<file path="config.mk">
export PLATFORM = asap7
export DESIGN_NAME = writeback_stage_flat
export DESIGN_NICKNAME = d
export VERILOG_FILES = /design/src/rtl/writeback_stage_if.sv /design/src/rtl/writeback_stage.sv /design/src/flat_wrapper.sv
export SDC_FILE = /design/constraint.sdc
export NUM_CORES = 1
export LEC_CHECK = 0
export ABC_AREA = 1
export BUFFER_PORTS_ARGS = -buffer_cell BUFx2_ASAP7_75t_R
export CAP_MARGIN = 15
export CORE_MARGIN = 0.75
export CORE_UTILIZATION = 45
export CORNER = TC
export CTS_CLUSTER_DIAMETER = 10
export DETAILED_ROUTE_END_ITERATION = 10
export PLACE_DENSITY = 0.71
export SETUP_SLACK_MARGIN = 40.0
export SLEW_MARGIN = 10
export SYNTH_ARGS = -nofsm -noshare
export SYNTH_HDL_FRONTEND = slang
export SYNTH_SLANG_ARGS = --single-unit
</file>
<file path="constraint.sdc">
# times in ps, capacitances in fF
create_clock -name Clock -period 390 [get_ports Clock]
set_clock_uncertainty 10 [all_clocks]
set_input_delay 117 -clock Clock [delete_from_list [all_inputs] [get_ports Clock]]
set_output_delay 117 -clock Clock [all_outputs]
set_load 3 [all_outputs]
</file>
<file path="src/rtl/writeback_stage_if.sv">
// rtl/writeback_stage_if.sv - MEM/WB handshake and register-file write bundle for writeback_stage
//
// Purpose : groups the pipeline-control, MEM-stage result and write-back
//           signals of writeback_stage so the stage and its driver share one port.
// Params  : CNT_W - width of RetiredCount (must match writeback_stage.CNT_W)
// Modports: slave  - the write-back stage (consumes MEM fields, drives WB outputs)
//           master - the pipeline side (drives MEM fields, observes WB outputs)
// Signals : Stall, Flush, Valid_MEM, RegWrite_MEM, MemToReg_MEM, R_Width_MEM,
//           LoadUnsigned_MEM, RegDestSelected_MEM, ALUResult_MEM, ReadData_MEM,
//           RegDestSelected_WB, RegWriteData_WB, RegWrite_WB, RetiredCount,
//           plus ReadReg1/2_ID, Reg_Data1/2_RF, Reg_Data1/2_Fwd when BYPASS_EN is defined.
interface writeback_stage_if #(
   parameter int CNT_W = 32
);
   logic             Stall;
   logic             Flush;
   logic             Valid_MEM;
   logic             RegWrite_MEM;
   logic             MemToReg_MEM;
   logic [1:0]       R_Width_MEM;
   logic             LoadUnsigned_MEM;
   logic [4:0]       RegDestSelected_MEM;
   logic [31:0]      ALUResult_MEM;
   logic [31:0]      ReadData_MEM;
   logic [4:0]       RegDestSelected_WB;
   logic [31:0]      RegWriteData_WB;
   logic             RegWrite_WB;
   logic [CNT_W-1:0] RetiredCount;
`ifdef BYPASS_EN
   logic [4:0]       ReadReg1_ID;
   logic [4:0]       ReadReg2_ID;
   logic [31:0]      Reg_Data1_RF;
   logic [31:0]      Reg_Data2_RF;
   logic [31:0]      Reg_Data1_Fwd;
   logic [31:0]      Reg_Data2_Fwd;
`endif

   modport slave (
      input  Stall, Flush, Valid_MEM, RegWrite_MEM, MemToReg_MEM, R_Width_MEM,
             LoadUnsigned_MEM, RegDestSelected_MEM, ALUResult_MEM, ReadData_MEM,
      output RegDestSelected_WB, RegWriteData_WB, RegWrite_WB, RetiredCount
`ifdef BYPASS_EN
      , input  ReadReg1_ID, ReadReg2_ID, Reg_Data1_RF, Reg_Data2_RF
      , output Reg_Data1_Fwd, Reg_Data2_Fwd
`endif
   );

   modport master (
      output Stall, Flush, Valid_MEM, RegWrite_MEM, MemToReg_MEM, R_Width_MEM,
             LoadUnsigned_MEM, RegDestSelected_MEM, ALUResult_MEM, ReadData_MEM,
      input  RegDestSelected_WB, RegWriteData_WB, RegWrite_WB, RetiredCount
`ifdef BYPASS_EN
      , output ReadReg1_ID, ReadReg2_ID, Reg_Data1_RF, Reg_Data2_RF
      , input  Reg_Data1_Fwd, Reg_Data2_Fwd
`endif
   );
endinterface

</file>
<file path="src/rtl/writeback_stage.sv">
// rtl/writeback_stage.sv - MEM/WB pipeline register with load extraction, write enable and retire counter
//
// Purpose : latches MEM-stage results, forms the register-file write data
//           (ALU result or word/half/byte load with sign/zero extension),
//           drives the decode-stage write port and counts retired instructions.
// Params  : DATA_W - datapath width, fixed at 32 (byte/half lanes are hard-wired)
//           CNT_W  - RetiredCount width (must match the interface's CNT_W)
// Ports   : Clock - rising-edge clock
//           Reset - synchronous, active-low reset
//           bus   - writeback_stage_if.slave (MEM inputs, WB outputs, optional bypass)
// Option  : BYPASS_EN - when defined, adds combinational forwarding of the pending
//           write onto the two decode-stage read operands.
module writeback_stage #(
   parameter int DATA_W = 32,
   parameter int CNT_W  = 32
) (
   input  logic               Clock,
   input  logic               Reset,
   writeback_stage_if.slave   bus
);

   logic              valid_q,    valid_d;
   logic              regwrite_q, regwrite_d;
   logic [4:0]        dest_q,     dest_d;
   logic [DATA_W-1:0] data_q,     data_d;
   logic [CNT_W-1:0]  cnt_q,      cnt_d;

   logic [15:0]       half_w;
   logic [7:0]        byte_w;
   logic [DATA_W-1:0] load_w;

   // Load extraction happens in MEM so that WB holds finished write data.
   always_comb begin
      half_w = bus.ALUResult_MEM[1] ? bus.ReadData_MEM[31:16] : bus.ReadData_MEM[15:0];
      byte_w = bus.ReadData_MEM[7:0];
      case (bus.ALUResult_MEM[1:0])
         2'd0:    byte_w = bus.ReadData_MEM[7:0];
         2'd1:    byte_w = bus.ReadData_MEM[15:8];
         2'd2:    byte_w = bus.ReadData_MEM[23:16];
         default: byte_w = bus.ReadData_MEM[31:24];
      endcase

      load_w = bus.ReadData_MEM;
      case (bus.R_Width_MEM)
         2'b01:   load_w = bus.LoadUnsigned_MEM ? {16'h0000, half_w}
                                                : {{16{half_w[15]}}, half_w};
         2'b10:   load_w = bus.LoadUnsigned_MEM ? {24'h000000, byte_w}
                                                : {{24{byte_w[7]}}, byte_w};
         default: load_w = bus.ReadData_MEM;
      endcase
   end

   // Next state: Flush beats Stall, Stall beats capture. Reset is applied in the register.
   always_comb begin
      valid_d    = valid_q;
      regwrite_d = regwrite_q;
      dest_d     = dest_q;
      data_d     = data_q;
      cnt_d      = cnt_q;
      if (bus.Flush) begin
         valid_d = 1'b0;
      end else if (!bus.Stall) begin
         valid_d    = bus.Valid_MEM;
         regwrite_d = bus.RegWrite_MEM;
         dest_d     = bus.RegDestSelected_MEM;
         data_d     = bus.MemToReg_MEM ? load_w : bus.ALUResult_MEM;
         if (bus.Valid_MEM) begin
            cnt_d = cnt_q + 1'b1;
         end
      end
   end

   always_ff @(posedge Clock) begin
      if (!Reset) begin
         valid_q    <= 1'b0;
         regwrite_q <= 1'b0;
         dest_q     <= 5'd0;
         data_q     <= '0;
         cnt_q      <= '0;
      end else begin
         valid_q    <= valid_d;
         regwrite_q <= regwrite_d;
         dest_q     <= dest_d;
         data_q     <= data_d;
         cnt_q      <= cnt_d;
      end
   end

   // A held write during Stall stays asserted; rewriting the same value is harmless.
   assign bus.RegWrite_WB        = valid_q & regwrite_q & (dest_q != 5'd0);
   assign bus.RegDestSelected_WB = dest_q;
   assign bus.RegWriteData_WB    = data_q;
   assign bus.RetiredCount       = cnt_q;

`ifdef BYPASS_EN
   // Forward the pending write so decode never reads a stale register in the same cycle.
   assign bus.Reg_Data1_Fwd = (bus.RegWrite_WB && (bus.ReadReg1_ID == dest_q)) ? data_q
                                                                                : bus.Reg_Data1_RF;
   assign bus.Reg_Data2_Fwd = (bus.RegWrite_WB && (bus.ReadReg2_ID == dest_q)) ? data_q
                                                                                : bus.Reg_Data2_RF;
`endif

endmodule

</file>
<file path="src/flat_wrapper.sv">
// flat-port wrapper written by rule: the top's interface ports become plain ports
module writeback_stage_flat 
#(
   parameter int DATA_W = 32,
   parameter int CNT_W  = 32
)
  (Clock, Reset, bus_Stall, bus_Flush, bus_Valid_MEM, bus_RegWrite_MEM, bus_MemToReg_MEM, bus_R_Width_MEM, bus_LoadUnsigned_MEM, bus_RegDestSelected_MEM, bus_ALUResult_MEM, bus_ReadData_MEM, bus_RegDestSelected_WB, bus_RegWriteData_WB, bus_RegWrite_WB, bus_RetiredCount);
  writeback_stage_if #(.CNT_W(CNT_W)) bus_i ();
  input  logic Clock;
  input  logic Reset;
  input wire logic [$bits(bus_i.Stall)-1:0] bus_Stall;
  input wire logic [$bits(bus_i.Flush)-1:0] bus_Flush;
  input wire logic [$bits(bus_i.Valid_MEM)-1:0] bus_Valid_MEM;
  input wire logic [$bits(bus_i.RegWrite_MEM)-1:0] bus_RegWrite_MEM;
  input wire logic [$bits(bus_i.MemToReg_MEM)-1:0] bus_MemToReg_MEM;
  input wire logic [$bits(bus_i.R_Width_MEM)-1:0] bus_R_Width_MEM;
  input wire logic [$bits(bus_i.LoadUnsigned_MEM)-1:0] bus_LoadUnsigned_MEM;
  input wire logic [$bits(bus_i.RegDestSelected_MEM)-1:0] bus_RegDestSelected_MEM;
  input wire logic [$bits(bus_i.ALUResult_MEM)-1:0] bus_ALUResult_MEM;
  input wire logic [$bits(bus_i.ReadData_MEM)-1:0] bus_ReadData_MEM;
  output wire logic [$bits(bus_i.RegDestSelected_WB)-1:0] bus_RegDestSelected_WB;
  output wire logic [$bits(bus_i.RegWriteData_WB)-1:0] bus_RegWriteData_WB;
  output wire logic [$bits(bus_i.RegWrite_WB)-1:0] bus_RegWrite_WB;
  output wire logic [$bits(bus_i.RetiredCount)-1:0] bus_RetiredCount;
  assign bus_i.Stall = bus_Stall;
  assign bus_i.Flush = bus_Flush;
  assign bus_i.Valid_MEM = bus_Valid_MEM;
  assign bus_i.RegWrite_MEM = bus_RegWrite_MEM;
  assign bus_i.MemToReg_MEM = bus_MemToReg_MEM;
  assign bus_i.R_Width_MEM = bus_R_Width_MEM;
  assign bus_i.LoadUnsigned_MEM = bus_LoadUnsigned_MEM;
  assign bus_i.RegDestSelected_MEM = bus_RegDestSelected_MEM;
  assign bus_i.ALUResult_MEM = bus_ALUResult_MEM;
  assign bus_i.ReadData_MEM = bus_ReadData_MEM;
  assign bus_RegDestSelected_WB = bus_i.RegDestSelected_WB;
  assign bus_RegWriteData_WB = bus_i.RegWriteData_WB;
  assign bus_RegWrite_WB = bus_i.RegWrite_WB;
  assign bus_RetiredCount = bus_i.RetiredCount;
  writeback_stage #(.DATA_W(DATA_W), .CNT_W(CNT_W)) u_core (.Clock(Clock), .Reset(Reset), .bus(bus_i));
endmodule
</file>
# [After elaboration in Yosys (flattened, before gate mapping)]
# Cells that the tools add are included.
[word_totals] wordCells=26 output_inout_bits=70 inputBits=79 ff_bits=71
[classes] n_addsub=1 n_mux=6 eq_ne=4 bitwise=5 reduce_logical=5
[ops] cell="2-to-1 mux 32 bit" count=3
[ops] cell="one-hot mux 32 bit (2 select lines)" count=1
[ops] cell="adder 32 x 1 -> 32 bit (second input constant)" count=1
[ops] cell="one-hot mux 8 bit (3 select lines)" count=1
[ops] cell="2-to-1 mux 16 bit" count=1
[ops] cell="nonzero test 5 bit" count=1
[ops] cell="== test 2 x 1 -> 1 bit (second input constant)" count=2
[ops] cell="== test 2 bit (second input constant)" count=2
[ops] cell="inverter 1 bit" count=3
[ops] cell="AND reduction 3 bit" count=1
[ops] cell="AND 1 bit" count=2
[ops] cell="zero test 2 bit" count=1
[ops] cell="AND reduction 2 bit" count=1
[ops] cell="OR reduction 2 bit" count=1

# [Depth between registers and ports, before layout]
# Gate-level depths: netlist of run 1.
[depth] word_depth=5 mapped_depth=10 depth_no_buf=8

# [Worst setup path before layout of run 1]
# No wires, ideal clock.
[synth_path] path_kind="input -> register" start="input port bus_ALUResult_MEM[0]" end="register u_core.data_q[21], in the netlist u_core.bus.RegWriteData_WB[21]" n_path_buf=2 path_stages=9 arrival_ps=288.2 t_required_ps=358.9 setup_ps=21.1 path_slack_ps=70.7 path_cell_list="BUFx4f -> XOR2x1 -> INVx2 -> NAND2x2 -> AOI21x1 -> BUFx6f -> OAI21x1 -> NAND2x1 -> AOI21x1"
[synth_between] elab_chain_cells=5 elab_cells_between_ends=7 classes_between="eq/ne (2); mux (4); reduce/logical (1)"
[synth_lines] item="start, declared" line_no="flat_wrapper.sv:19" source="input wire logic [$bits(bus_i.ALUResult_MEM)-1:0] bus_ALUResult_MEM;"
[synth_lines] item="== test 2 bit (tied with other cells)" line_no="writeback_stage.sv:36" source="case (bus.ALUResult_MEM[1:0])"
[synth_lines] item="one-hot mux 8 bit (3 select lines) (*)" line_no="writeback_stage.sv:36"
[synth_lines] item="2-to-1 mux 32 bit (*)" line_no="writeback_stage.sv:47" source="2'b10: load_w = bus.LoadUnsigned_MEM ? {24'h000000, byte_w}"
[synth_lines] item="one-hot mux 32 bit (2 select lines) (*)" line_no="writeback_stage.sv:44" source="case (bus.R_Width_MEM)"
[synth_lines] item="2-to-1 mux 32 bit (*)" line_no="writeback_stage.sv:66" source="data_d = bus.MemToReg_MEM ? load_w : bus.ALUResult_MEM;"
[synth_lines] item="end signal, assigned" line_no="writeback_stage.sv:84" source="data_q <= data_d;"
[synth_lines] item="end, declared" line_no="writeback_stage.sv:25" source="logic [DATA_W-1:0] data_q, data_d;"
# Mark *: on every way between the ends. The rest lies on a longest branch, timed or not.
# A chain may end at the register's enable or synchronous reset.

# [Worst setup path in the final report of run 1]
[layout_path] start="register u_core.dest_q[3], in the netlist u_core.bus.RegDestSelected_WB[3]" end="output port bus_RegWrite_WB"
[layout_between] elab_chain_cells=2
[layout_lines] item="start, declared" line_no="writeback_stage.sv:24" source="logic [4:0] dest_q, dest_d;"
[layout_lines] item="start signal, assigned" line_no="writeback_stage.sv:83" source="dest_q <= dest_d;"
[layout_lines] item="nonzero test 5 bit" line_no="writeback_stage.sv:90" source="assign bus.RegWrite_WB = valid_q & regwrite_q & (dest_q != 5'd0);"
[layout_lines] item="AND 1 bit" line_no="writeback_stage.sv:90"
[layout_lines] item="end, declared" line_no="flat_wrapper.sv:23" source="output wire logic [$bits(bus_i.RegWrite_WB)-1:0] bus_RegWrite_WB;"
# No other way between the ends.

==> metrics, run 1 <==
status completed; ant diodes 0; register area share after synthesis 25.9%; complex-gate fraction of the synthesized area 34.6%; HP Start u_core.bus.RetiredCount[9]$_SDFFE_PN0P_; Layout Nets 936; CP delay by family, top simple AND/OR/NAND/NOR gates; Die Y 14.8 um; Worst Reg-to-Reg Cells 8; routed vias 6325; Clock Latency Late Sink 64 ps; reg-to-reg setup timing slack 101 ps; Achievable Freq 2900 MHz; Routed WL 1760 um; Hold EP u_core.bus.RetiredCount[9]$_SDFFE_PN0P_; CP cell instances INVx2 > OR5x1 > AND3x1 > BUFx3; Global Route Usage Sum 9.88%; H-tree depth 3; grt total ovfl 0; Worst Hold Class register to register; dpl ws 43.7 ps; largest family of logic cells by synthesized area compound AO/OA/AOI/OAI gates; Via density 6.59; cell count along the critical path 4; Crit path arrival time 217 ps; Yosys cell types 35; Core Area 176 sq um; WS Path Type register to output port; Chip Width 14.8 um; crit path capture type output port; layout cell share with drive strength beyond 1 33.3%; CTS clk-pin slew, worst paths 24 ps; Syn Std Cell Area 80.0 sq um; Seq cells post-synth 71; CTS tree done; adder and majority cell fraction of the synthesized area 0%; final setup vio count 0; total of max-cap violations 0; clk sinks 71; worst reg2reg endpoint u_core.bus.RetiredCount[24]$_SDFFE_PN0P_; # IOs 149; Mean Syn Cell Area 0.111 sq um; clock tree buffer depth 2; Worst-Margin Slew 137 ps; Detailed Route Iter0 Violations 73; worst-path maximum fanout 2; GP Congestion 0.584; worst path required time 263 ps; CP Buf/Inv Count 2; Setup crit start u_core.bus.RegDestSelected_WB[3]$_SDFFE_PN0P_; M2 wire length 654 um; Worst R2R Start u_core.bus.RetiredCount[0]$_SDFFE_PN0P_; Slew headroom 57.1%; slowest CP cell DFFHQNx1; vias in the first global route 6083; largest net degree at the start of global routing 45; CTS Buf Count 9; buffers added on ports 148; die area 220 sq um; setup ws final 45.7 ps; hold depth 1; Worst Setup Start Kind register; clock root buffer BUFx4; FILL cells 1014; Final Max Slew Viols 0; Synthesized Nets 802; unrepaired setup endpoints after global routing true; yosys warns 1; Final Hold Viols 0; hpwl dp 1410 um; Largest stage delay, worst path 59 ps; Residual DRC 0; Wirelength per Cell 1.83 um; Initial Util 45.5%; area added between synthesis and finish 17.9%; XOR/XNOR Fraction of Synth Area 0.419%; setup TNS 0 ps; post-synthesis simple-gate area fraction 27.8%; Power Dens Cells 6050 mW/mm^2; cell count after synthesis 723; Routed Antenna Nets 0; first-pass GRT wire length 2870 um; routed wl M4 131 um; std cell rows 49; Tmin final 344 ps; M3 WL post-DR 905 um; DR pass1 iterations 2; Max VDD drop 1.94 mV; Leak 78.1 nW; period utilization 88.3%
==> state kept, by name, summed over array words and instances (netlist names) <==
register and cells:
u_core.bus.RegDestSelected_WB 5, u_core.bus.RegWriteData_WB 32, u_core.regwrite_q 1, u_core.bus.RetiredCount 32, u_core.valid_q 1
==> cells in the mapped netlist (all sizes together) <==
cell type	instances	area, sq um
NOR3	7	1.12
OR2	17	1.49
AND3	8	0.700
BUF	41	3.62
AO21	51	4.46
AND4	7	0.714
AOI21	86	10.0
DFFHQN	71	20.7
AOI211	2	0.350
NOR2	76	7.00
OA211	5	0.583
XOR2	2	0.335
OAI21	59	6.88
OR5	1	0.117
AO22	5	0.656
NAND2	85	7.79
AOI221	3	0.612
NAND3	1	0.160
INV	122	5.48
OA21	40	4.08
AND2	24	2.27
OR3	10	0.875
==> cells in the final DEF (no fill, tap or decap), types with 10 or more instances in the layout <==
master,netlist,layout
BUFx2,29,147
INVx1,117,114
AOI21x1,86,86
NAND2x1,79,79
DFFHQNx1,71,71
NOR2x1,70,70
OAI21x1,59,59
AO21x1,51,51
OA21x2,40,40
AND2x2,21,21
OR2x2,17,17
BUFx3,4,13
OR3x1,10,10
==> per-stage QoR <==
step                power [W]  cell area [sq um]  instances  hold WS (ps)  utilization [%]
detailed placement   0.000367               91.5        942          54.4             52.1
floorplan            0.000335               80.0        723          50.4                -
finish               0.000570               94.3        960          53.6             53.7
CTS                  0.000573               94.1        958          54.1             53.6
global placement     0.000367               91.5        942          53.6             52.1
global route         0.000586               94.3        960          56.5             53.7
==> metal layers <==
metal	GRT usage [%]	share of wire (%)	vias to the layer above
M4	2.90	7.5	91
M2	21.0	37	3335
M5	3.03	3.6	0
M1	-	-	2589
M7	0	0	-
M6	0	0	0
M3	20.8	52	310
==> logic make-up (layout without fill, tap and decap cells) <==
logic type	count (synthesis)	count (layout)
compound gates	251	251
simple gates	236	236
buf+inv	163	302
flops	71	71
xor+xnor	2	2
==> worst reg2reg max path, delay by kind of cell (launching register included) <==
family           cells  stage delay [ps]
AND/OR/NAND/NOR      6              164
flip-flops           1               73
AO/OA/AOI/OAI        2               29
==> worst max path at each step <==
stage / endpoint / slack [ps]
2_1_floorplan: u_core.bus.RegWriteData_WB[21]$_SDFFE_PN0P_ / 71
3_5_place_dp: u_core.bus.RegWriteData_WB[6]$_SDFFE_PN0P_ / 44
5_1_grt: bus_RegWrite_WB / 36
6_report: bus_RegWrite_WB / 46
3_3_place_gp: u_core.bus.RegWriteData_WB[6]$_SDFFE_PN0P_ / 45
4_1_cts: bus_RegWrite_WB / 41
==> where the power goes <==
| group | switching [W] | internal [W] | total (W) |
|---|---|---|---|
| clock network | 0.0000824 | 0.000130 | 0.000212 |
| registers | 0.00000443 | 0.000224 | 0.000228 |
| logic | 0.0000748 | 0.0000547 | 0.000130 |
==> final cells by class <==
type                       count  area (sq um)  share of cell area (%)
inverter                     122          5.53                    5.86
clock inverter                 1        0.0729                  0.0773
sequential                    71          20.7                    21.9
tap                           98          2.86                    3.03
multi-input combinational    489          50.2                    53.2
clock buffer                  15          2.52                    2.67
timing repair buffer         164          12.4                    13.2
==> what timing repair did <==
action,CTS,global route
setup endpoints to repair,0,1
hold buffers,0,0
setup buffers,0,2
resized for setup,0,3
hold endpoints to repair,0,0
No activity file was read; power rests on OpenSTA's default activity.
==> run 2, diff against run 1 <==
==> constraint.sdc (replaced) <==
# times in ps, capacitances in fF
create_clock -name Clock -period 420 [get_ports Clock]
set_clock_uncertainty 10 [all_clocks]
set_input_delay 126 -clock Clock [delete_from_list [all_inputs] [get_ports Clock]]
set_output_delay 126 -clock Clock [all_outputs]
set_load 3 [all_outputs]
==> metrics, run 2 (synthesized netlist as in run 1, its figures left out) <==
status completed; Storage cell area 20.7 sq um; Worst Reg-to-Reg Cells 8; hold depth 1; placed inst area 91.6 sq um; Flop pwr share 38.6%; CTS tree done; hpwl dp 1420 um; clock root buffer BUFx4; setup TNS 0 ps; Final Hold Viols 0; FILL cells 1004; Pint 0.000400 W; Final Max Slew Viols 0; reg-to-reg setup timing slack 136 ps; Chip Width 14.8 um; Residual DRC 0; Achievable Freq 2810 MHz; Comb power frac 21.9%; setup ws final 63.8 ps; Sw Ratio 27.2%; most common cell after layout, fill and taps aside BUFx2; power after layout 0.000549 W; worst reg2reg endpoint u_core.bus.RetiredCount[24]$_SDFFE_PN0P_; largest net degree at the start of global routing 34; CTS Buf Count 9; Layout Nets 935; WS Path Type register to output port; std cell rows 49; Worst Hold Class register to register; # IOs 149; Tmin final 356 ps; Die Y 14.8 um; Routed WL 1750 um; Slew headroom 63.3%; Worst Setup Start Kind register; Hold WS 53.9 ps; Setup crit start u_core.bus.RegDestSelected_WB[3]$_SDFFE_PN0P_; HP Start u_core.bus.RetiredCount[9]$_SDFFE_PN0P_; Power Dens Cells 5810 mW/mm^2; clk sinks 71; Wirelength per Cell 1.83 um; Clk network pwr share 39.5%; routed vias 6244; most frequent cells in the layout BUFx2 (149), INVx1 (116), AOI21x1 (86); CTS clk-pin slew, worst paths 24 ps; period utilization 84.8%; area occupied by multi-input gates 50.2 sq um; ant diodes 0; Clock Latency Late Sink 64 ps; Via density 6.51; crit path capture type output port; area added between synthesis and finish 18.1%; clock tree buffer depth 2; GP Congestion 0.590; layout cell share with drive strength beyond 1 33.0%; Setup Buffers After CTS 0; DR pass1 iterations 2; Hold EP u_core.bus.RetiredCount[9]$_SDFFE_PN0P_; die area 220 sq um; final setup vio count 0; total of max-cap violations 0; worst path required time 284 ps; Crit path arrival time 220 ps; vias in the first global route 6045; unrepaired setup endpoints after global routing false; first-pass GRT wire length 2860 um; dpl ws 55.5 ps; worst-path maximum fanout 3; P_sw 0.000150 W; Detailed Route Iter0 Violations 121; Leak 78.3 nW; Core Area 176 sq um; grt total ovfl 0; hold buffer count at cts 0; Max VDD drop 1.70 mV; Global Route Usage Sum 9.92%; Initial Util 45.5%; Worst R2R Start u_core.bus.RetiredCount[0]$_SDFFE_PN0P_; Worst-Margin Slew 117 ps; final instance area 94.5 sq um; Routed Antenna Nets 0; CTS resizes 0; buffers added on ports 148; H-tree depth 3
==> run 2: area by class of cell <==
class | count | area share, %
clock buffers | 16 | 3.08
flip-flops and latches | 71 | 21.9
multi-input cells | 489 | 53.1
inverters | 122 | 5.81
repair buffers | 163 | 13.0
well taps | 98 | 3.02
==> run 2: metrics by stage <==
stage	cells	util, %
2_1_floorplan	723	-
3_3_place_gp	943	52.1
3_5_place_dp	943	52.1
4_1_cts	959	53.8
5_1_grt	959	53.8
6_report	959	53.8
==> run 2: power by group through the flow <==
stage	sequential, W	clock (W)	combinational, W
4_1_cts	0.000212	0.000219	0.000120
2_1_floorplan	0.000220	0	0.0000916
5_1_grt	0.000213	0.000225	0.000126
3_5_place_dp	0.000221	0	0.000120
3_3_place_gp	0.000221	0	0.000120
6_report	0.000212	0.000217	0.000120
==> run 2: metal layers <==
metal / vias to the layer above / track usage [%] / wire (um)
M5: 0 / 2.47 / 58
M2: 3262 / 20.8 / 638
M3: 304 / 21.2 / 910
M7: - / 0 / 0
M4: 92 / 3.34 / 145
M1: 2586 / - / -
M6: 0 / 0 / 0
==> run 2: how the worst max path moves through the flow <==
stage                                                  end  cells after the start  slack, ps
6_report                                   bus_RegWrite_WB                      4         64
3_3_place_gp   u_core.bus.RegWriteData_WB[12]$_SDFFE_PN0P_                      7         57
5_1_grt                                    bus_RegWrite_WB                      4         53
4_1_cts                                    bus_RegWrite_WB                      4         60
2_1_floorplan  u_core.bus.RegWriteData_WB[21]$_SDFFE_PN0P_                      9         92
3_5_place_dp   u_core.bus.RegWriteData_WB[14]$_SDFFE_PN0P_                      7         55
==> run 2: worst max-delay path, cell delays in order, from the launching register on <==
cell      delay, ps
DFFHQNx1         53
INVx1            14
OR5x1            49
AND3x1           17
BUFx2            23
==> run 3, diff against run 2 <==
--- a/config.mk
+++ b/config.mk
@@ -13,7 +13,7 @@
 export CORNER = TC
 export CTS_CLUSTER_DIAMETER = 10
 export DETAILED_ROUTE_END_ITERATION = 10
-export PLACE_DENSITY = 0.71
+export PLACE_DENSITY = 0.73
 export SETUP_SLACK_MARGIN = 40.0
 export SLEW_MARGIN = 10
 export SYNTH_ARGS = -nofsm -noshare
==> constraint.sdc (replaced) <==
# times in ps, capacitances in fF
create_clock -name Clock -period 290 [get_ports Clock]
set_clock_uncertainty 10 [all_clocks]
set_input_delay 87 -clock Clock [delete_from_list [all_inputs] [get_ports Clock]]
set_output_delay 87 -clock Clock [all_outputs]
set_load 3 [all_outputs]
==> metrics, run 3 (synthesized netlist as in run 1, its figures left out) <==
worst path required time 193 ps; CTS tree done; Routed Antenna Nets 0; Worst Setup Start Kind register; setup TNS -22.9 ps; reg-to-reg setup timing slack 22 ps; status finished, violations left; hpwl dp 1480 um; vias in the first global route 6821; most common cell after layout, fill and taps aside BUFx3; unrepaired setup endpoints after global routing true; Wirelength per Cell 1.80 um; Global Route Usage Sum 10.8%; Clock Latency Late Sink 64 ps; area added between synthesis and finish 40.5%; final std cells w/o fill 1100; GP Congestion 0.578; Slew headroom 76.0%; routed vias 6997; DR pass1 iterations 3; first-pass GRT wire length 3110 um; Worst Hold Class input pin to register; failing checks setup timing; clock tree buffer depth 2; Hold WS 34.2 ps; Final Max Slew Viols 0; setup ws final -22.9 ps; final setup vio count 1; largest net degree at the start of global routing 40; period utilization 108%; total of max-cap violations 0; dpl cells 970; Layout Nets 1076; CTS clk-pin slew, worst paths 24 ps; die area 220 sq um; Tmin final 313 ps; Crit path arrival time 216 ps; crit path capture type output port; # IOs 149; Max VDD drop 2.65 mV; Worst-Margin Slew 76.8 ps; Via density 6.36; Residual DRC 0; Leak 117 nW; Achievable Freq 3200 MHz; clock root buffer BUFx4; layout cell share with drive strength beyond 1 49.7%; most frequent cells in the layout BUFx3 (187), INVx1 (88), AOI21x1 (86); buffers added on ports 148; Final Hold Viols 0; clk sinks 71; Detailed Route Iter0 Violations 112; Power Dens Cells 6360 mW/mm^2; grt total ovfl 0; Routed WL 1990 um; worst-path maximum fanout 2; fin util 64.0%; ant diodes 0; Chip Width 14.8 um; Die Y 14.8 um; Core Area 176 sq um; Initial Util 45.5%; CTS Buf Count 9; std cell rows 49; WS Path Type register to output port; H-tree depth 3
## run 3: cell types whose count changed in the layout (fill, tap and decap cells not counted), sizes merged
cell,previous run,this run
BUF,179,319
CKINVDC,0,1
## run 3: repair_timing
item | in CTS | in global routing
setup endpoints to repair | 88 | 96
setup buffers | 87 | 27
resized for setup | 129 | 36
hold buffers | 0 | 0
pin swaps | 37 | 53
## run 3: layout make-up
type / instances / area [sq um]
multi-input cells: 489 / 52.9
clock buffers: 15 / 1.75
well taps: 98 / 2.86
inverters: 122 / 6.34
flip-flops and latches: 71 / 20.7
clock inverters: 1 / 0.0729
repair buffers: 304 / 27.7
fillers: 903 / 63.3
## run 3: critical path: stages, from the launching register on
cell and delay [ps]:
DFFHQNx1 58, INVx2 10, OR5x1 47, AND3x1 17
BUFx3 20
## run 3: stage by stage
| stage | total power [W] | area [sq um] | worst slack, ps |
|---|---|---|---|
| finish | 0.000715 | 112 | -22.9 |
| global route | 0.000736 | 112 | -31.9 |
| CTS | 0.000716 | 108 | -23.0 |
| detailed placement | 0.000503 | 95.2 | -21.7 |
| global placement | 0.000502 | 95.2 | -19.6 |
| floorplan | 0.000454 | 81.5 | 2.87 |
## run 3: final timing paths
kind / start / end / depth (start not counted)
worst max register to register: u_core.bus.RetiredCount[1]$_SDFFE_PN0P_ / u_core.bus.RetiredCount[15]$_SDFFE_PN0P_ / 8
worst min register to register: u_core.bus.RegWriteData_WB[6]$_SDFFE_PN0P_ / u_core.bus.RegWriteData_WB[6]$_SDFFE_PN0P_ / 2
worst max-delay path: u_core.bus.RegDestSelected_WB[1]$_SDFFE_PN0P_ / bus_RegWrite_WB / 4
worst min-delay path: bus_RegWrite_MEM / u_core.regwrite_q$_SDFFE_PN0P_ / 2
## run 3: report_power, final
| part | internal, W | total (W) | switching, W | leakage [nW] |
|---|---|---|---|---|
| Combinational | 0.0000894 | 0.000196 | 0.000106 | 99.4 |
| Sequential | 0.000301 | 0.000307 | 0.00000564 | 15.8 |
| Clock | 0.000108 | 0.000212 | 0.000104 | 2.24 |
## run 3: layer usage
metal	routed length (um)	global-route usage, %	share of wire, %	vias to the layer above
M7	0	0	0	-
M2	687	22.2	35	3668
M5	66	3.03	3.3	0
M6	0	0	0	0
M3	1070	23.5	54	370
M1	-	-	-	2866
M4	165	3.20	8.3	93
